This design was run with a modified .lib file in place of the original IHP SG13G2 PDK's. Gate delays, capacitances and power were changed (see the excerpt below), so these are not the results of the original IHP SG13G2. The PDK's .lef, .gds and wire RC files are unchanged.

<file path="src/rtl/report_collector_if.sv">
// Match-report stream between the STE array, the report collector and the host.
// slave is the collector's view; master is the view of whoever drives characters and drains records.
interface report_collector_if #(
    parameter int REPORT_WIDTH = 2,
    parameter int OFFSET_WIDTH = 32
);
    logic                    char_valid;
    logic [REPORT_WIDTH-1:0] report;
    logic                    out_valid;
    logic                    out_ready;
    logic [OFFSET_WIDTH-1:0] out_offset;
    logic [REPORT_WIDTH-1:0] out_vector;

    modport master (
        output char_valid, report, out_ready,
        input  out_valid, out_offset, out_vector
    );

    modport slave (
        input  char_valid, report, out_ready,
        output out_valid, out_offset, out_vector
    );
endinterface

</file>
<file path="src/rtl/report_collector.sv">
// Tags non-zero reporting-STE vectors with their character offset and queues them for the host.
// The head record lives in the output registers; the memory holds only the records behind it.
module report_collector #(
    parameter int REPORT_WIDTH = 2,
    parameter int OFFSET_WIDTH = 32,
    parameter int FIFO_DEPTH   = 16
) (
    input  logic                        clock,
    input  logic                        reset_n,
    input  logic                        clear,
    report_collector_if.slave           bus,
    output logic [$clog2(FIFO_DEPTH):0] occupancy,
    output logic                        overflow,
    output logic [15:0]                 dropped_count
);
    localparam int AW = $clog2(FIFO_DEPTH);
    localparam int RW = OFFSET_WIDTH + REPORT_WIDTH;
    localparam logic [AW:0] FULL_COUNT = (AW + 1)'(FIFO_DEPTH);

    logic [RW-1:0]           mem [FIFO_DEPTH];
    logic [AW-1:0]           wr_ptr_reg;
    logic [AW-1:0]           rd_ptr_reg;
    logic [AW:0]             occ_reg;
    logic [OFFSET_WIDTH-1:0] offset_reg;
    logic                    out_valid_reg;
    logic [RW-1:0]           head_reg;
    logic                    overflow_reg;
    logic [15:0]             dropped_reg;

    logic          push_req;
    logic          pop;
    logic          full;
    logic          mem_empty;
    logic          push_acc;
    logic          head_load;
    logic          mem_read;
    logic          bypass;
    logic          mem_write;
    logic [RW-1:0] wr_data;

    always_comb begin
        push_req  = bus.char_valid && (|bus.report);
        pop       = out_valid_reg && bus.out_ready;
        full      = (occ_reg == FULL_COUNT);
        // Records behind the head: occupancy minus the one sitting in the output registers.
        mem_empty = (occ_reg == {{AW{1'b0}}, out_valid_reg});
        push_acc  = push_req && (!full || pop);
        head_load = pop || !out_valid_reg;
        mem_read  = head_load && !mem_empty;
        bypass    = head_load && mem_empty && push_acc;
        mem_write = push_acc && !bypass;
        wr_data   = {offset_reg, bus.report};
    end

    always_ff @(posedge clock or negedge reset_n) begin
        if (!reset_n) begin
            wr_ptr_reg    <= '0;
            rd_ptr_reg    <= '0;
            occ_reg       <= '0;
            offset_reg    <= '0;
            out_valid_reg <= 1'b0;
            head_reg      <= '0;
            overflow_reg  <= 1'b0;
            dropped_reg   <= '0;
        end else if (clear) begin
            wr_ptr_reg    <= '0;
            rd_ptr_reg    <= '0;
            occ_reg       <= '0;
            offset_reg    <= '0;
            out_valid_reg <= 1'b0;
            overflow_reg  <= 1'b0;
            dropped_reg   <= '0;
        end else begin
            if (bus.char_valid)
                offset_reg <= offset_reg + 1'b1;
            if (mem_write)
                wr_ptr_reg <= wr_ptr_reg + 1'b1;
            if (mem_read) begin
                rd_ptr_reg    <= rd_ptr_reg + 1'b1;
                head_reg      <= mem[rd_ptr_reg];
                out_valid_reg <= 1'b1;
            end else if (bypass) begin
                head_reg      <= wr_data;
                out_valid_reg <= 1'b1;
            end else if (head_load) begin
                out_valid_reg <= 1'b0;
            end
            occ_reg <= occ_reg + (AW + 1)'(push_acc) - (AW + 1)'(pop);
            if (push_req && full && !pop) begin
                overflow_reg <= 1'b1;
                if (dropped_reg != 16'hFFFF)
                    dropped_reg <= dropped_reg + 1'b1;
            end
        end
    end

    // Storage is left unreset so it maps onto block RAM.
    always_ff @(posedge clock) begin
        if (reset_n && !clear && mem_write)
            mem[wr_ptr_reg] <= wr_data;
    end

    assign bus.out_valid  = out_valid_reg;
    assign bus.out_offset = head_reg[RW-1:REPORT_WIDTH];
    assign bus.out_vector = head_reg[REPORT_WIDTH-1:0];
    assign occupancy      = occ_reg;
    assign overflow       = overflow_reg;
    assign dropped_count  = dropped_reg;
endmodule

</file>
<file path="src/flat_wrapper.sv">
// flat-port wrapper written by rule: the top's interface ports become plain ports
module report_collector_flat 
#(
    parameter int REPORT_WIDTH = 2,
    parameter int OFFSET_WIDTH = 32,
    parameter int FIFO_DEPTH   = 16
)
  (clock, reset_n, clear, occupancy, overflow, dropped_count, bus_char_valid, bus_report, bus_out_ready, bus_out_valid, bus_out_offset, bus_out_vector);
  report_collector_if #(.REPORT_WIDTH(REPORT_WIDTH), .OFFSET_WIDTH(OFFSET_WIDTH)) bus_i ();
  input  logic clock;
  input  logic reset_n;
  input  logic clear;
  output logic [$clog2(FIFO_DEPTH):0] occupancy;
  output logic overflow;
  output logic [15:0] dropped_count;
  input wire logic [$bits(bus_i.char_valid)-1:0] bus_char_valid;
  input wire logic [$bits(bus_i.report)-1:0] bus_report;
  input wire logic [$bits(bus_i.out_ready)-1:0] bus_out_ready;
  output wire logic [$bits(bus_i.out_valid)-1:0] bus_out_valid;
  output wire logic [$bits(bus_i.out_offset)-1:0] bus_out_offset;
  output wire logic [$bits(bus_i.out_vector)-1:0] bus_out_vector;
  assign bus_i.char_valid = bus_char_valid;
  assign bus_i.report = bus_report;
  assign bus_i.out_ready = bus_out_ready;
  assign bus_out_valid = bus_i.out_valid;
  assign bus_out_offset = bus_i.out_offset;
  assign bus_out_vector = bus_i.out_vector;
  report_collector #(.REPORT_WIDTH(REPORT_WIDTH), .OFFSET_WIDTH(OFFSET_WIDTH), .FIFO_DEPTH(FIFO_DEPTH)) u_core (.clock(clock), .reset_n(reset_n), .clear(clear), .bus(bus_i), .occupancy(occupancy), .overflow(overflow), .dropped_count(dropped_count));
endmodule
</file>
<file path="config.mk">
export PLATFORM = ihp-sg13g2
export DESIGN_NAME = report_collector_flat
export DESIGN_NICKNAME = d
export VERILOG_FILES = /design/src/rtl/report_collector_if.sv /design/src/rtl/report_collector.sv /design/src/flat_wrapper.sv
export SDC_FILE = /design/constraint.sdc
export NUM_CORES = 1
export LEC_CHECK = 0
export ABC_AREA = 1
export BUFFER_PORTS_ARGS = -buffer_cell sg13g2_buf_4
export CAP_MARGIN = 20
export CORE_ASPECT_RATIO = 0.7
export CORE_MARGIN = 20
export CORE_UTILIZATION = 30
export DETAILED_ROUTE_END_ITERATION = 10
export HOLD_SLACK_MARGIN = 0.15
export LIB_FILES = /design/modified/sg13g2_stdcell_typ_1p20V_25C.lib
export PLACE_DENSITY_LB_ADDON = 0.25
export SLEW_MARGIN = 20
export SYNTH_ARGS = -nofsm -noshare
export SYNTH_HDL_FRONTEND = slang
export SYNTH_SLANG_ARGS = --single-unit
</file>
<file path="constraint.sdc">
create_clock -name clock -period 2.4 [get_ports clock]
set_clock_uncertainty 0.05 [all_clocks]
set_input_delay 0.12 -clock clock [delete_from_list [all_inputs] [get_ports clock]]
set_output_delay 0.12 -clock clock [all_outputs]
set_load 0.1 [all_outputs]
</file>
<file path="ihp-sg13g2_excerpts/config.mk">
# From ihp-sg13g2/config.mk (excerpt)
# A value set with ?= is a default, which the design's own settings replace.
export DONT_USE_CELLS += \
sg13g2_lgcp_1 \
sg13g2_sighold \
sg13g2_slgcp_1 \
sg13g2_dfrbp_2
export IO_PLACER_V ?= Metal2
export IO_PLACER_H ?= Metal3
export CORE_MARGIN ?= 17.5
export PLACE_DENSITY ?= 0.65
export MIN_ROUTING_LAYER    ?= Metal2
export MAX_ROUTING_LAYER    ?= Metal5
</file>
<file path="ihp-sg13g2_excerpts/tech.lef">
# From ihp-sg13g2/lef/sg13g2_tech.lef (excerpt)
LAYER Metal2
  TYPE ROUTING ;
  DIRECTION VERTICAL ;
  PITCH 0.48 ;
  WIDTH 0.20 ;
END Metal2
LAYER Metal3
  TYPE ROUTING ;
  DIRECTION HORIZONTAL ;
  PITCH 0.42 ;
  WIDTH 0.20 ;
END Metal3
LAYER Metal4
  TYPE ROUTING ;
  DIRECTION VERTICAL ;
  PITCH 0.48 ;
  WIDTH 0.20 ;
END Metal4
LAYER Metal5
  TYPE ROUTING ;
  DIRECTION HORIZONTAL ;
  PITCH 0.42 ;
  WIDTH 0.20 ;
END Metal5
# From ihp-sg13g2/lef/sg13g2_stdcell.lef (excerpt)
SITE CoreSite
  CLASS CORE ;
  SIZE 0.48 BY 3.78 ;
END CoreSite
</file>
<file path="ihp-sg13g2_excerpts/setRC.tcl">
# From ihp-sg13g2/setRC.tcl (excerpt)
# Resistance in kohm and capacitance in pF, per um of wire. Final timing uses extracted values instead.
set_layer_rc -layer Metal2 -resistance 2.53519E-03 -capacitance 1.69121E-04
set_layer_rc -layer Metal3 -resistance 1.54329E-03 -capacitance 1.82832E-04
set_layer_rc -layer Metal4 -resistance 6.31424E-04 -capacitance 1.66454E-04
set_layer_rc -layer Metal5 -resistance 6.84051E-04 -capacitance 8.57431E-05
set_wire_rc -signal -resistance 2.07259E-03 -capacitance 1.73072E-04
set_wire_rc -clock -resistance 2.48603E-03 -capacitance 1.44812E-04
</file>
<file path="ihp-sg13g2_excerpts/modified/cells.lib">
/* modified .lib (not the original values) */
/* An excerpt, not the whole library; the values are the modified ones that the flow read. It holds,
   for a selection of cell families, the type with the most instances after synthesis of the first
   run. It also covers part of the worst setup path after synthesis of the first run. Delay tables
   are given for some arcs of that path, cut to the rows and columns near its slews and loads. The
   other tables are samples, cut to their first index points. Other cells, attributes and tables are
   omitted. */
/* /design/modified/sg13g2_stdcell_typ_1p20V_25C.lib (modified) */
library (sg13g2_stdcell_typ_1p20V_25C) {
  delay_model : table_lookup;
  capacitive_load_unit (1,pf);
  leakage_power_unit : "1pW";
  time_unit : "1ns";
  voltage_unit : "1V";
  input_threshold_pct_fall : 50;
  input_threshold_pct_rise : 50;
  nom_voltage : 1.2;
  output_threshold_pct_fall : 50;
  output_threshold_pct_rise : 50;
  slew_lower_threshold_pct_fall : 20;
  slew_lower_threshold_pct_rise : 20;
  slew_upper_threshold_pct_fall : 80;
  slew_upper_threshold_pct_rise : 80;
  power_lut_template (POWER_7x7ds1) {
    variable_1 : input_transition_time;
    variable_2 : total_output_net_capacitance;
  }
  lu_table_template (TIMING_DELAY_7x7ds1) {
    variable_1 : input_net_transition;
    variable_2 : total_output_net_capacitance;
  }
  power_lut_template (passive_POWER_7x1ds1) {
    variable_1 : input_transition_time;
  }
  cell (sg13g2_a21oi_1) {
    area : 9.072;
    cell_leakage_power : 70.9757;
    pin (Y) {
      direction : "output";
      function : "!((A1*A2)+B1)";
      timing () {
        related_pin : "A1";
        timing_sense : negative_unate;
        timing_type : combinational;
        cell_rise (TIMING_DELAY_7x7ds1) {
          index_1 ("0.0186, 0.0966");
          index_2 ("0.001, 0.0234");
          values ( \
            "0.0370591, 0.141175", \
            "0.0573918, 0.166818" \
          );
        }
      }
    }
    pin (A1) {
      direction : "input";
      capacitance : 0.00319476;
    }
    pin (A2) {
      direction : "input";
      capacitance : 0.00323246;
    }
    pin (B1) {
      direction : "input";
      capacitance : 0.00305099;
    }
  }
  cell (sg13g2_and3_1) {
    area : 12.7008;
    cell_leakage_power : 112.93;
    pin (X) {
      direction : "output";
      function : "(A*B*C)";
      timing () {
        related_pin : "A";
        timing_sense : positive_unate;
        timing_type : combinational;
        cell_rise (TIMING_DELAY_7x7ds1) {
          index_1 ("0.0186, 0.0966, 0.174");
          index_2 ("0.001, 0.0234");
          values ( \
            "0.0872034, 0.160543", \
            "0.118049, 0.191883", \
            "0.140504, 0.215827" \
          );
        }
      }
    }
    pin (A) {
      direction : "input";
      capacitance : 0.00253572;
    }
    pin (B) {
      direction : "input";
      capacitance : 0.00251441;
    }
    pin (C) {
      direction : "input";
      capacitance : 0.00252248;
    }
  }
  cell (sg13g2_buf_1) {
    area : 7.2576;
    cell_leakage_power : 66.1902;
    pin (X) {
      direction : "output";
      function : "A";
    }
    pin (A) {
      direction : "input";
      capacitance : 0.00235393;
    }
  }
  cell (sg13g2_buf_4) {
    area : 14.5152;
    pin (X) {
      direction : "output";
      function : "A";
      timing () {
        related_pin : "A";
        timing_sense : positive_unate;
        timing_type : combinational;
        cell_fall (TIMING_DELAY_7x7ds1) {
          index_1 ("0.0186, 0.0966");
          index_2 ("0.001, 0.0936");
          values ( \
            "0.0424623, 0.0861193", \
            "0.0678947, 0.112237" \
          );
        }
      }
    }
    pin (A) {
      direction : "input";
      capacitance : 0.00385024;
    }
  }
  cell (sg13g2_dfrbpq_1) {
    area : 48.9888;
    cell_leakage_power : 571.778;
    pin (Q) {
      direction : "output";
      function : "IQ";
      timing () {
        related_pin : "CLK";
        timing_sense : non_unate;
        timing_type : rising_edge;
        cell_rise (TIMING_DELAY_7x7ds1) {
          index_1 ("0.0186, 0.0966");
          index_2 ("0.108, 0.18, 0.3");
          values ( \
            "0.46541, 0.66857, 1.00702", \
            "0.504152, 0.707442, 1.04655" \
          );
        }
      }
    }
    pin (CLK) {
      direction : "input";
      capacitance : 0.00357289;
      internal_power () {
        rise_power (passive_POWER_7x1ds1) {
          index_1 ("0.0186, 0.0966, 0.174");
          values ( \
            "0.0131457, 0.012686, 0.0127174" \
          );
        }
      }
    }
    pin (D) {
      direction : "input";
      capacitance : 0.00183131;
    }
    pin (RESET_B) {
      direction : "input";
      capacitance : 0.00656179;
    }
    ff (IQ,IQN) {
      clear : "RESET_B'";
      clocked_on : "CLK";
      next_state : "D";
    }
  }
  cell (sg13g2_inv_1) {
    area : 5.4432;
    cell_leakage_power : 57.3329;
    pin (Y) {
      direction : "output";
      function : "!(A)";
      timing () {
        related_pin : "A";
        timing_sense : negative_unate;
        timing_type : combinational;
        cell_fall (TIMING_DELAY_7x7ds1) {
          index_1 ("0.0186, 0.0966, 0.174, 0.3294, 0.6408, 1.263");
          index_2 ("0.001, 0.0234, 0.039");
          values ( \
            "0.0210768, 0.0764771, 0.113004", \
            "0.0420653, 0.124921, 0.164811", \
            "0.0534312, 0.161009, 0.207942", \
            "0.0678062, 0.21501, 0.275555", \
            "0.0875203, 0.294778, 0.376813", \
            "0.113335, 0.40538, 0.522726" \
          );
        }
      }
    }
    pin (A) {
      direction : "input";
      capacitance : 0.00312552;
    }
  }
  cell (sg13g2_mux2_1) {
    area : 18.144;
    cell_leakage_power : 266.046;
    pin (X) {
      direction : "output";
      function : "(!S*A0)+(S*A1)";
      timing () {
        related_pin : "A0";
        timing_sense : positive_unate;
        timing_type : combinational;
        cell_rise (TIMING_DELAY_7x7ds1) {
          index_1 ("0.0186, 0.0966, 0.174");
          index_2 ("0.001, 0.0234");
          values ( \
            "0.0816506, 0.154637", \
            "0.118354, 0.191684", \
            "0.14333, 0.217583" \
          );
        }
      }
    }
    pin (A0) {
      direction : "input";
      capacitance : 0.00255811;
    }
    pin (A1) {
      direction : "input";
      capacitance : 0.00265384;
    }
    pin (S) {
      direction : "input";
      capacitance : 0.00464629;
    }
  }
  cell (sg13g2_nand2_1) {
    area : 7.2576;
    cell_leakage_power : 69.8712;
    pin (Y) {
      direction : "output";
      function : "!(A*B)";
      internal_power () {
        related_pin : "B";
        rise_power (POWER_7x7ds1) {
          index_1 ("0.0186, 0.0966, 0.174");
          index_2 ("0.001, 0.0234");
          values ( \
            "0.00241687, 0.00259967", \
            "0.00222786, 0.00243101", \
            "0.002372, 0.0023546" \
          );
        }
      }
    }
    pin (A) {
      direction : "input";
      capacitance : 0.00253962;
    }
    pin (B) {
      direction : "input";
      capacitance : 0.00262075;
    }
  }
  cell (sg13g2_nand3_1) {
    area : 9.072;
    pin (Y) {
      direction : "output";
      function : "!(A*B*C)";
      timing () {
        related_pin : "A";
        timing_sense : negative_unate;
        timing_type : combinational;
        cell_fall (TIMING_DELAY_7x7ds1) {
          index_1 ("0.0186, 0.0966");
          index_2 ("0.001, 0.0234");
          values ( \
            "0.0347044, 0.142392", \
            "0.0548423, 0.171494" \
          );
        }
      }
    }
    pin (A) {
      direction : "input";
      capacitance : 0.0025342;
    }
    pin (B) {
      direction : "input";
      capacitance : 0.00264835;
    }
    pin (C) {
      direction : "input";
      capacitance : 0.00262167;
    }
  }
  cell (sg13g2_nor2_1) {
    area : 7.2576;
    cell_leakage_power : 68.8265;
    pin (Y) {
      direction : "output";
      function : "!(A+B)";
    }
    pin (A) {
      direction : "input";
      capacitance : 0.003588;
    }
    pin (B) {
      direction : "input";
      capacitance : 0.00344449;
    }
  }
  cell (sg13g2_nor3_1) {
    area : 9.072;
    pin (Y) {
      direction : "output";
      function : "!(A+B+C)";
      timing () {
        related_pin : "C";
        timing_sense : negative_unate;
        timing_type : combinational;
        cell_rise (TIMING_DELAY_7x7ds1) {
          index_1 ("0.0186, 0.0966");
          index_2 ("0.001, 0.0234, 0.039");
          values ( \
            "0.0412275, 0.191927, 0.294388", \
            "0.059946, 0.21399, 0.316852" \
          );
        }
      }
    }
    pin (A) {
      direction : "input";
      capacitance : 0.00355296;
    }
    pin (B) {
      direction : "input";
      capacitance : 0.00356627;
    }
    pin (C) {
      direction : "input";
      capacitance : 0.00342054;
    }
  }
  cell (sg13g2_o21ai_1) {
    area : 9.072;
    cell_leakage_power : 67.1192;
    pin (Y) {
      direction : "output";
      function : "!((A1+A2)*B1)";
      timing () {
        related_pin : "A2";
        timing_sense : negative_unate;
        timing_type : combinational;
        cell_rise (TIMING_DELAY_7x7ds1) {
          index_1 ("0.0186, 0.0966, 0.174");
          index_2 ("0.001, 0.0234");
          values ( \
            "0.046787, 0.173091", \
            "0.0703179, 0.201594", \
            "0.0868336, 0.229436" \
          );
        }
      }
      internal_power () {
        related_pin : "B1";
        rise_power (POWER_7x7ds1) {
          index_1 ("0.0186, 0.0966, 0.174");
          index_2 ("0.001, 0.0234, 0.039");
          values ( \
            "0.00169162, 0.0022046, 0.00219698", \
            "0.00153842, 0.00196884, 0.00200777", \
            "0.00168653, 0.00182435, 0.00196055" \
          );
        }
      }
    }
    pin (A1) {
      direction : "input";
      capacitance : 0.00401214;
    }
    pin (A2) {
      direction : "input";
      capacitance : 0.00397531;
    }
    pin (B1) {
      direction : "input";
      capacitance : 0.00381946;
    }
  }
  cell (sg13g2_tiehi) {
    area : 7.2576;
    cell_leakage_power : 51.6788;
    pin (L_HI) {
      direction : "output";
      function : "1";
    }
  }
  cell (sg13g2_xnor2_1) {
    area : 14.5152;
    cell_leakage_power : 136.337;
    pin (Y) {
      direction : "output";
      function : "!(A^B)";
      timing () {
        related_pin : "A";
        timing_sense : non_unate;
        timing_type : combinational;
        cell_rise (TIMING_DELAY_7x7ds1) {
          index_1 ("0.0186, 0.0966, 0.174");
          index_2 ("0.001, 0.0234");
          values ( \
            "0.0527642, 0.180823", \
            "0.0794797, 0.212026", \
            "0.0960758, 0.238976" \
          );
        }
      }
    }
    pin (A) {
      direction : "input";
      capacitance : 0.00646506;
    }
    pin (B) {
      direction : "input";
      capacitance : 0.00585156;
    }
  }
}
</file>
# results with the modified .lib
The excerpt's cells in the synthesized netlist of the first run.
Instances and area: o21ai_1 (number 712, area of all instances 6459.3 um2); dfrbpq_1 (number 641, area of all instances 31401.8 um2); nand2_1 (number 623, area of all instances 4521.5 um2); inv_1 (number 224, area of all instances 1219.3 um2); buf_1 (number 203, area of all instances 1473.3 um2); a21oi_1 (number 193, area of all instances 1750.9 um2); nand3_1 (number 159, area of all instances 1442.4 um2); nor2_1 (number 106, area of all instances 769.3 um2); nor3_1 (number 60, area of all instances 544.3 um2); buf_4 (number 40, area of all instances 580.6 um2); mux2_1 (number 28, area of all instances 508.0 um2); and3_1 (number 2, area of all instances 25.4 um2); xnor2_1 (number 1, area of all instances 14.5 um2); tiehi (number 1, area of all instances 7.3 um2); types not in the excerpt (19) (number 471, area of all instances 4704.9 um2); all cells (number 3464, area of all instances 55422.9 um2).

Worst setup path after synthesis of the first run, arc by arc. OpenSTA, ideal clock, no wires.

Kind: register -> register. Clock arrival at the launching flip-flop: 0.0000 ns.

Arc by arc: dfrbpq_1 (arc CLK->Q, edge in and out rise->rise, input transition 0.0000 ns, fanout 4, load capacitance 0.1132 pF, cell delay 0.4708 ns, arrival at the output 0.4708 ns); inv_1 (arc A->Y, edge in and out rise->fall, input transition 0.4724 ns, fanout 3, load capacitance 0.0087 pF, cell delay 0.1366 ns, arrival at the output 0.6074 ns); nand2_1 (arc B->Y, edge in and out fall->rise, input transition 0.1087 ns, fanout 3, load capacitance 0.0108 pF, cell delay 0.0722 ns, arrival at the output 0.6796 ns); inv_1 (arc A->Y, edge in and out rise->fall, input transition 0.0570 ns, fanout 1, load capacitance 0.0025 pF, cell delay 0.0361 ns, arrival at the output 0.7157 ns); nand2_1 (arc B->Y, edge in and out fall->rise, input transition 0.0233 ns, fanout 4, load capacitance 0.0142 pF, cell delay 0.0522 ns, arrival at the output 0.7679 ns); inv_1 (arc A->Y, edge in and out rise->fall, input transition 0.0580 ns, fanout 3, load capacitance 0.0089 pF, cell delay 0.0560 ns, arrival at the output 0.8239 ns); a21oi_1 (arc A1->Y, edge in and out fall->rise, input transition 0.0428 ns, fanout 3, load capacitance 0.0093 pF, cell delay 0.0825 ns, arrival at the output 0.9064 ns); nand3_1 (arc A->Y, edge in and out rise->fall, input transition 0.0829 ns, fanout 1, load capacitance 0.0023 pF, cell delay 0.0581 ns, arrival at the output 0.9645 ns); buf_1 (arc A->X, edge in and out fall->fall, input transition 0.0440 ns, fanout 4, load capacitance 0.0134 pF, cell delay 0.0640 ns, arrival at the output 1.0284 ns); nor3_1 (arc C->Y, edge in and out fall->rise, input transition 0.0346 ns, fanout 4, load capacitance 0.0103 pF, cell delay 0.1080 ns, arrival at the output 1.1364 ns); nand2_1 (arc A->Y, edge in and out rise->fall, input transition 0.1253 ns, fanout 1, load capacitance 0.0027 pF, cell delay 0.0527 ns, arrival at the output 1.1892 ns); buf_2 (arc A->X, edge in and out fall->fall, input transition 0.0375 ns, fanout 5, load capacitance 0.0140 pF, cell delay 0.0595 ns, arrival at the output 1.2486 ns); buf_4 (arc A->X, edge in and out fall->fall, input transition 0.0239 ns, fanout 10, load capacitance 0.0274 pF, cell delay 0.0566 ns, arrival at the output 1.3053 ns); buf_4 (arc A->X, edge in and out fall->fall, input transition 0.0243 ns, fanout 10, load capacitance 0.0375 pF, cell delay 0.0616 ns, arrival at the output 1.3668 ns); o21ai_1 (arc A2->Y, edge in and out fall->rise, input transition 0.0293 ns, fanout 1, load capacitance 0.0018 pF, cell delay 0.0546 ns, arrival at the output 1.4215 ns).

Arrival: 1.4215 ns. Data required time: 2.2214 ns. Setup slack: 0.8000 ns.

# results with the modified .lib
==> run_results.csv, run 1 <==
group,metric,value,unit
cts,cts_tree,"done",
drt,wl_per_cell,31.5,um
final_layout,seq_area,31400,um^2
floorplanning,dieWidth,554,um
grt,grt_max_degree,17,
synth,ys_warn_count,1,
power,pwr_density_cell,537,nW/um^2
grt,grt_usage,0.0794,
drt,vias,25200,
setup_path,slowest_stage,"nand2_1",
synth,ys_types,33,
timing,max_freq,0.508,GHz
timing,drv_fanout,1,
placement,routabilityCongestion,0.467,
final_layout,drive_above_1_share,0.0592,
drt,drtIter0Drc,1031,
final_layout,diodes,0,
job,maxCapViolations,0,
setup_path,r2r_cells,12,
synth,ys_ff_latch,641,
placement,hpwlAfterDp,105000,um
floorplanning,rows,94,
floorplanning,die_height,400,um
drt,firstDrtPassIters,5,
timing,slew_violations,0,
power,leakage,6670,nW
cts,cts_num_sinks,641,
setup_path,cp.required,2.44,ns
floorplanning,io_pins,64,
synth,syn-cell-area,55400,um^2
setup_path,r2r-start,"u_core.occupancy[1]",
cts,path_clk_slew,0.02,ns
synth,ys_seq_area_frac,0.567,
final_layout,nets,4331,
setup_path,start_kind,"register",
setup_path,critPathMaxStageDelay,0.38,ns
final_layout,area_growth,19.7,%
setup_path,endpoint_kind,"register",
cts,htreeDepth,4,
floorplanning,start_util,0.304,
synth,syn_inst,3464,
floorplanning,die_area,221000,um^2
setup_path,crit_chain,"inv_1 -> nand2_1 -> inv_1 -> nand2_1 -> inv_1 -> a21oi_1 -> nand3_1 -> nor3_1 -> nand2_1 -> buf_1 -> buf_2 -> o21ai_1",
grt,grt_pass1_wl,201000,um
hold_path,hold_path.class,"register to register",
final_layout,final_common_cell,"o21ai_1",
setup_path,crit_arrival,2.01,ns
timing,fin_crit_sh,0.820,
setup_path,r2r_setup_slack,0.43,ns
drt,totalWireLength,137000,um
drt,drtAntennaViolNets,0,
setup_path,critPathLaunch,"u_core.occupancy[1]",
setup_path,cp-endpoint,"u_core.mem[8][28]",
run_status,violations,"max-fanout violations",
timing,hold_viol,0,
grt,grt_pass1_vias,26400,
final_layout,fillCellCount,11700,
final_layout,largest_reg_flops,544,
cts,cts_buffer_depth,3,
timing,worst-slew-pin-transition,0.468,ns
cts,clk_latency,0.24,ns
timing,setup_viol,0,
floorplanning,taps,0,
final_layout,final_cell_mix,"o21ai_1, dfrbpq_1, nand2_1",
drt,vias_per_cell,5.81,
setup_path,cp_max_fo,8,
final_layout,multiInputGateArea,20000,um^2
cts,cts_inserted_buffers,98,
timing,period_needed,1.97,ns
timing,max-slew-margin-rel,0.813,
placement,numPortBuffers,63,
timing,rsz0062_at_grt,"false",
timing,finalSetupTns,0,ns
floorplanning,core,182000,um^2
power,peakVddDrop,0.0114,V
grt,overflow,0,
synth,syn-mean-instance-area,16.0,um^2
drt,drc,0,
final_layout,finish.utilization,0.364,
run_status,status,"finished with violations",
setup_path,critPathKind,"register to register",
setup_path,r2r_end,"u_core.mem[8][28]",
cts,cts-root-buf,"buf_16",
grt,antenna_found_initial,0,
==> power by group <==
group          total [W]  switching (W)  internal, W
Sequential        0.0181       0.000172       0.0179
Combinational    0.00472        0.00331      0.00141
Clock             0.0128        0.00387      0.00895
Total             0.0356        0.00735       0.0282
==> Yosys cell counts <==
| master | count | share of area |
|---|---|---|
| o21ai_1 | 712 | 0.12 |
| dfrbpq_1 | 641 | 0.57 |
| nand2_1 | 623 | 0.082 |
| nand2b_1 | 234 | 0.038 |
| inv_1 | 224 | 0.022 |
| buf_1 | 203 | 0.027 |
| a21oi_1 | 193 | 0.032 |
| nand3_1 | 159 | 0.026 |
| nor2_1 | 106 | 0.014 |
| buf_2 | 71 | 0.012 |
| nor3_1 | 60 | 0.0098 |
| a22oi_1 | 43 | 0.0084 |
| buf_4 | 40 | 0.010 |
| nand4_1 | 32 | 0.0063 |
| mux2_1 | 28 | 0.0092 |
| a21o_1 | 27 | 0.0062 |
| a221oi_1 | 13 | 0.0034 |
| nor2b_1 | 12 | 0.0020 |
| nor4_1 | 11 | 0.0022 |
| inv_2 | 7 | 0.00092 |
| nand2_2 | 6 | 0.0012 |
| nor3_2 | 5 | 0.0015 |
| nor2_2 | 3 | 0.00059 |
| and3_1 | 2 | 0.00046 |
| a21oi_2 | 1 | 0.00026 |
| and2_1 | 1 | 0.00016 |
| buf_16 | 1 | 0.00082 |
| buf_8 | 1 | 0.00043 |
| nand3b_1 | 1 | 0.00023 |
| nor2b_2 | 1 | 0.00023 |
| tiehi | 1 | 0.00013 |
| xnor2_1 | 1 | 0.00026 |
| xor2_1 | 1 | 0.00026 |
==> through the flow <==
stage	std cells	setup slack [ns]	hold WS [ns]	power, W	instance area, um^2
2_1_floorplan	4007	0.800	0.167	0.0210	59400
4_1_cts	4339	0.401	0.182	0.0357	66300
3_5_place_dp	4218	0.433	0.215	0.0229	61100
3_3_place_gp	4218	0.438	0.212	0.0229	61100
5_1_grt	4339	0.184	0.209	0.0365	66300
6_report	4339	0.431	0.219	0.0356	66300
==> how the worst min path moves through the flow <==
stage | start | end | slack, ns | depth (start not counted)
5_1_grt | bus_char_valid | u_core.offset_reg[0] | 0.21 | 4
4_1_cts | bus_char_valid | u_core.offset_reg[0] | 0.18 | 4
3_5_place_dp | u_core.mem[8][8] | u_core.mem[8][8] | 0.22 | 2
3_3_place_gp | u_core.mem[14][9] | u_core.mem[14][9] | 0.21 | 2
6_report | u_core.mem[0][18] | u_core.mem[0][18] | 0.22 | 2
2_1_floorplan | reset_n | u_core.bus.out_valid | 0.17 | 0
==> layer usage <==
metal	global-route usage	wire, um
Metal2	0.155	60300
Metal3	0.160	74300
Metal4	0.00101	1880
Metal5	0.000153	84
==> worst max-delay path, delay by kind of cell (launching register included) <==
kind / cells / cell delay [ns]
AOI/OAI and AO/OA: 2 / 0.25
buffers and inverters: 5 / 0.45
DFF: 1 / 0.22
and+or+nand+nor: 5 / 0.85
==> cells by family after synthesis <==
logic type,Yosys count,synth area share
XOR/XNOR,2,0.000524
AND/OR/NAND/NOR,1256,0.184
multiplexers,28,0.00917
other,1,0.000131
buffers and inverters,547,0.0728
AO/OA/AOI/OAI,989,0.166
flip-flops,641,0.567
==> final cells by class <==
cell class	count	area share
Clock inverter	1	0.000273
Clock buffer	114	0.0775
Inverter	231	0.0191
Sequential cell	641	0.473
Multi-Input combinational cell	2275	0.301
Tie cell	544	0.0595
Timing Repair Buffer	533	0.0691
==> timing repair <==
item | 4_1_cts | 5_1_grt
gates resized for setup | 0 | 0
setup buffers | 0 | 0
hold endpoints to repair | 39 | 0
hold buffers | 6 | 0
(Power assumes the default switching activity.)
==> inputs of run 2 (changes only) <==
- clock period: 2.4 -> 1.8 ns (I/O delays scaled with it)
# results with the modified .lib
==> run 2 against run 1 <==
  * The run still ends with max-fanout violations unresolved
  * First-iteration DRC count is 9.9% lower
  * Die area did not move
  * Sequential cell count is the same
  * Combinational power up 38%
  * Sequential share of layout area down 0.72 points
  * Hold slack worse by 0.0018 ns
  * Routed wire length rose by 0.39%
  * Largest cell class unchanged
  * Total power rose by 34%
==> run_results.csv, run 2 (synthesis gave the netlist of run 1 again) <==
group,metric,value,unit
setup_path,cpLargestDelayFamily,"simple AND/OR/NAND/NOR gates",
placement,post_dp_cell_area,62000,um^2
setup_path,critical_path_buf_inv_count,5,
timing,fin_crit_sh,0.985,
final_layout,nets,4417,
grt,use_metal3,0.158,
timing,hold_viol,0,
drt,firstDrtPassIters,5,
grt,grt_usage,0.0791,
timing,max-slew-margin-rel,0.851,
timing,holdWs,0.217,ns
timing,slew_violations,0,
placement,routabilityCongestion,0.467,
cts,clk_latency,0.23,ns
cts,cts_num_sinks,641,
setup_path,start_kind,"register",
cts,cts_tree,"done",
setup_path,crit_chain,"nand2_2 -> nor2_2 -> nand4_1 -> buf_2 -> nor3_2 -> nand4_1 -> buf_2 -> nor3_2 -> buf_2 -> nand4_1 -> buf_2 -> nor3_2 -> buf_2 -> nand2_1 -> nor2_1 -> nor3_1",
grt,gr-usage-metal2,0.157,
drt,totalWireLength,137000,um
drt,drc,0,
cts,cts_inserted_buffers,98,
setup_path,path_common_cell,"buf_2",
setup_path,cp.required,1.87,ns
grt,overflow,0,
cts,cts-root-buf,"buf_16",
drt,vias_per_cell,5.75,
final_layout,largest_reg_flops,544,
run_status,violations,"max-fanout violations",
setup_path,critPathKind,"register to register",
grt,top_usage_layer,"Metal3",
placement,hpwlAfterDp,105000,um
setup_path,endpoint_kind,"register",
floorplanning,rows,94,
setup_path,critPathMaxStageDelay,0.23,ns
floorplanning,die_height,400,um
hold_path,hold_depth,2,
final_layout,diodes,0,
cts,htreeDepth,4,
grt,grt_max_degree,17,
grt,grt.metal4_usage,0.0000745,
final_layout,drive_above_1_share,0.0766,
grt,antenna_found_initial,0,
timing,max_freq,0.564,GHz
drt,wl_per_cell,31.0,um
power,peakVddDrop,0.0290,V
timing,setup_viol,0,
placement,post-place-cells,4291,
floorplanning,core,182000,um^2
floorplanning,dieWidth,554,um
floorplanning,io_pins,64,
setup_path,r2r_cells,16,
job,maxCapViolations,0,
cts,cts_buffer_depth,3,
placement,numPortBuffers,63,
timing,period_needed,1.77,ns
floorplanning,die_area,221000,um^2
final_layout,area_growth,21.6,%
timing,rsz0062_at_grt,"true",
setup_path,cp_max_fo,5,
run_status,status,"finished with violations",
timing,drv_fanout,1,
setup_path,crit_arrival,1.84,ns
final_layout,final_cell_mix,"o21ai_1, dfrbpq_1, nand2_1",
final_layout,finish.utilization,0.370,
grt,grt_pass1_wl,200000,um
grt,grt_pass1_vias,26300,
setup_path,slowest_stage,"nand4_1",
drt,vias,25400,
floorplanning,start_util,0.304,
floorplanning,taps,0,
timing,finalSetupTns,0,ns
drt,drtIter0Drc,929,
hold_path,hold_path.class,"register to register",
final_layout,finalInstanceArea,67400,um^2
cts,path_clk_slew,0.02,ns
drt,drtAntennaViolNets,0,
power,pwr_density_cell,708,nW/um^2
final_layout,final_common_cell,"o21ai_1",
timing,worst-slew-pin-transition,0.375,ns
final_layout,fillCellCount,11600,
setup_path,worst-path-stages,16,
power,leakage,6620,nW
final_layout,final_cells,4425,
## run 2: cell count changes in the layout (fill, tap and decap cells not counted), sizes merged
cell / change
buf: +84
dlygate4sd3: +2
## run 2: metal layers
layer / wire length, um / up-vias / part of all wire
Metal1: - / 13400 / -
Metal2: 61200 / 11800 / 0.45
Metal5: 0 / - / 0
Metal3: 74100 / 257 / 0.54
Metal4: 1670 / 0 / 0.012
## run 2: layout make-up
cell class | instances | area [um^2] | share of cell area
timing repair buffer | 619 | 5570 | 0.0827
sequential | 641 | 31400 | 0.466
clock buffer | 114 | 5140 | 0.0763
inverter | 231 | 1270 | 0.0189
tie | 544 | 3950 | 0.0586
multi-input combinational | 2275 | 20000 | 0.297
clock inverter | 1 | 18.1 | 0.000269
## run 2: through the flow
| stage | power [W] | setup slack (ns) |
|---|---|---|
| detailed placement | 0.0307 | -0.0870 |
| CTS | 0.0478 | -0.00119 |
| global placement | 0.0307 | -0.0805 |
| finish | 0.0477 | 0.0266 |
| floorplan | 0.0280 | 0.200 |
| global route | 0.0488 | -0.0338 |
## run 2: power by group
group,switching [W],internal (W)
combinational,0.00443,0.00207
clock,0.00517,0.0119
sequential,0.000229,0.0238
## run 2: timing repair
item	in CTS	in global routing
setup endpoints to repair	7	297
hold buffers	8	0
pin swaps	2	6
setup buffers	2	9
cloned	0	0
endpoints found under the hold margin	56	0
resized for setup	1	15
## run 2: worst reg2reg max path, stage delays in order (launching register included)
cell	delay, ns
dfrbpq_2	0.20
nand2_2	0.05
nor2_2	0.07
nand4_1	0.08
buf_2	0.07
nor3_2	0.11
nand4_1	0.13
buf_2	0.08
nor3_2	0.05
buf_2	0.08
nand4_1	0.24
buf_2	0.12
nor3_2	0.11
buf_2	0.08
nand2_1	0.06
nor2_1	0.06
nor3_1	0.04
## run 2: path summary, 6_finish.rpt
check                                     startpoint                    end  slack [ns]
worst min-delay path                u_core.mem[4][9]       u_core.mem[4][9]        0.22
max in group asynchronous                    reset_n    u_core.occupancy[2]        0.79
worst min register to register      u_core.mem[4][9]       u_core.mem[4][9]        0.22
min in group asynchronous                    reset_n   u_core.rd_ptr_reg[1]        0.29
worst max-delay path            u_core.offset_reg[1]  u_core.offset_reg[28]        0.03
worst max register to register  u_core.offset_reg[1]  u_core.offset_reg[28]        0.03
==> inputs of run 3 (changes only) <==
- PLACE_DENSITY: not set -> 0.44
- PLACE_DENSITY_LB_ADDON: 0.25 -> not set
# results with the modified .lib
==> run 3 against run 2 <==
  * The run still ends with max-fanout violations unresolved
  * Cell area is 0.61% higher
  * Sequential cell count stayed put
  * Non-clock buffer count is 13 higher
  * Clock-buffer cell count stayed put
  * Die area stayed put
  * Maximum frequency is 4.3% higher
  * Largest cell class unchanged
  * Largest power group unchanged
  * Highest routed layer unchanged
==> run_results.csv, run 3 (synthesis gave the netlist of run 1 again) <==
group,metric,value,unit
cts,cts_num_sinks,641,
timing,max-slew-margin-rel,0.855,
timing,finalSetupTns,0,ns
placement,dp_slack,0.0547,ns
grt,grt_usage,0.0826,
power,peakVddDrop,0.0331,V
final_layout,drive_above_1_share,0.0818,
power,power,0.0478,W
grt,overflow,0,
drt,drtIter0Drc,916,
run_status,status,"finished with violations",
floorplanning,rows,94,
drt,drtAntennaViolNets,0,
floorplanning,taps,0,
timing,hold_viol,0,
drt,totalWireLength,142000,um
cts,htreeDepth,4,
drt,vias_per_cell,5.70,
floorplanning,core,182000,um^2
drt,drc,0,
setup_path,cp.required,1.87,ns
floorplanning,start_util,0.304,
drt,wl_per_cell,32.0,um
final_layout,area_growth,22.3,%
setup_path,crit_arrival,1.78,ns
hold_path,hold_path.class,"register to register",
timing,worst-slew-pin-transition,0.364,ns
timing,setup_viol,0,
setup_path,cp_max_fo,8,
grt,grt_pass1_vias,26400,
final_layout,largest_reg_flops,544,
setup_path,critPathKind,"register to register",
timing,rsz0062_at_grt,"true",
hold_path,hold_depth,2,
placement,post_dp_cell_area,62400,um^2
final_layout,final_cell_mix,"o21ai_1, dfrbpq_1, nand2_1",
timing,timing.final.ws_setup,0.0989,ns
cts,cts_tree,"done",
placement,routabilityCongestion,0.460,
timing,drv_fanout,1,
setup_path,start_kind,"register",
power,pwr_density_cell,705,nW/um^2
timing,fin_crit_sh,0.945,
drt,vias,25300,
job,maxCapViolations,0,
timing,slew_violations,0,
placement,numPortBuffers,63,
timing,period_needed,1.70,ns
placement,hpwlAfterDp,110000,um
final_layout,nets,4430,
setup_path,endpoint_kind,"register",
cts,cts-root-buf,"buf_16",
timing,max_freq,0.588,GHz
floorplanning,die_height,400,um
final_layout,diodes,0,
cts,path_clk_slew,0.02,ns
drt,firstDrtPassIters,4,
final_layout,final_common_cell,"o21ai_1",
floorplanning,dieWidth,554,um
setup_path,r2r_cells,14,
floorplanning,die_area,221000,um^2
power,leakage,6600,nW
run_status,violations,"max-fanout violations",
grt,grt_max_degree,17,
grt,antenna_found_initial,0,
cts,cts_buffer_depth,3,
grt,grt_pass1_wl,205000,um
cts,cts_inserted_buffers,98,
final_layout,finalInstanceArea,67800,um^2
cts,clk_latency,0.24,ns
floorplanning,io_pins,64,
==> run 3: changes by cell type in the layout (fill, tap and decap cells not counted), sizes merged <==
cell and delta:
dlygate4sd3 +2, buf +11
==> run 3: timing repair <==
action	in CTS	in global routing
hold buffers	10	0
setup buffers	0	2
hold endpoints to repair	76	0
gates resized for setup	0	10
endpoints found under the setup margin	0	93
==> run 3: worst paths after layout <==
path	end	slack, ns	start
max in group asynchronous	u_core.head_reg[1]	0.67	reset_n
min reg2reg	u_core.mem[4][13]	0.22	u_core.mem[4][13]
max reg2reg	u_core.head_reg[0]	0.1	u_core.occupancy[1]
min	u_core.mem[4][13]	0.22	u_core.mem[4][13]
max	u_core.head_reg[0]	0.1	u_core.occupancy[1]
min in group asynchronous	u_core.dropped_count[8]	0.26	reset_n
==> run 3: routing by layer <==
metal / GRT usage / vias to the layer above / wire, um
Metal3: 0.160 / 228 / 74600
Metal5: 0 / - / 0
Metal4: 0.000354 / 0 / 1810
Metal2: 0.170 / 11600 / 65800
Metal1: - / 13400 / -
==> run 3: layout make-up <==
class,instances,area [um^2]
Tie cell,544,3950
Multi-Input combinational cell,2275,20000
Sequential cell,641,31400
Timing Repair Buffer,632,6010
Inverter,231,1270
Fill cell,11600,115000
Clock inverter,1,18.1
Clock buffer,114,5140
==> run 3: critical path: stages (launching register included) <==
cell and delay [ns]:
dfrbpq_1 0.21, inv_1 0.07, nand2_1 0.10, inv_1 0.06, nand2_2 0.08, inv_1 0.07, buf_1 0.07, nand2_1 0.04
nand2_1 0.04, buf_4 0.10, buf_2 0.08, a21oi_1 0.03, dlygate4sd3_1 0.26, a22oi_1 0.07, dlygate4sd3_1 0.26
==> run 3: through the flow <==
| step | utilization | hold slack (ns) | std cells |
|---|---|---|---|
| floorplan | - | 0.137 | 4007 |
| global placement | 0.342 | 0.204 | 4311 |
| detailed placement | 0.342 | 0.198 | 4311 |
| CTS | 0.372 | 0.185 | 4436 |
| global route | 0.372 | 0.208 | 4438 |
| finish | 0.372 | 0.218 | 4438 |
==> run 3: power by group <==
group / internal, W / total, W / switching, W
clock: 0.0119 / 0.0171 / 0.00519
combinational: 0.00218 / 0.00661 / 0.00444
sequential: 0.0238 / 0.0241 / 0.000224
total: 0.0380 / 0.0478 / 0.00985
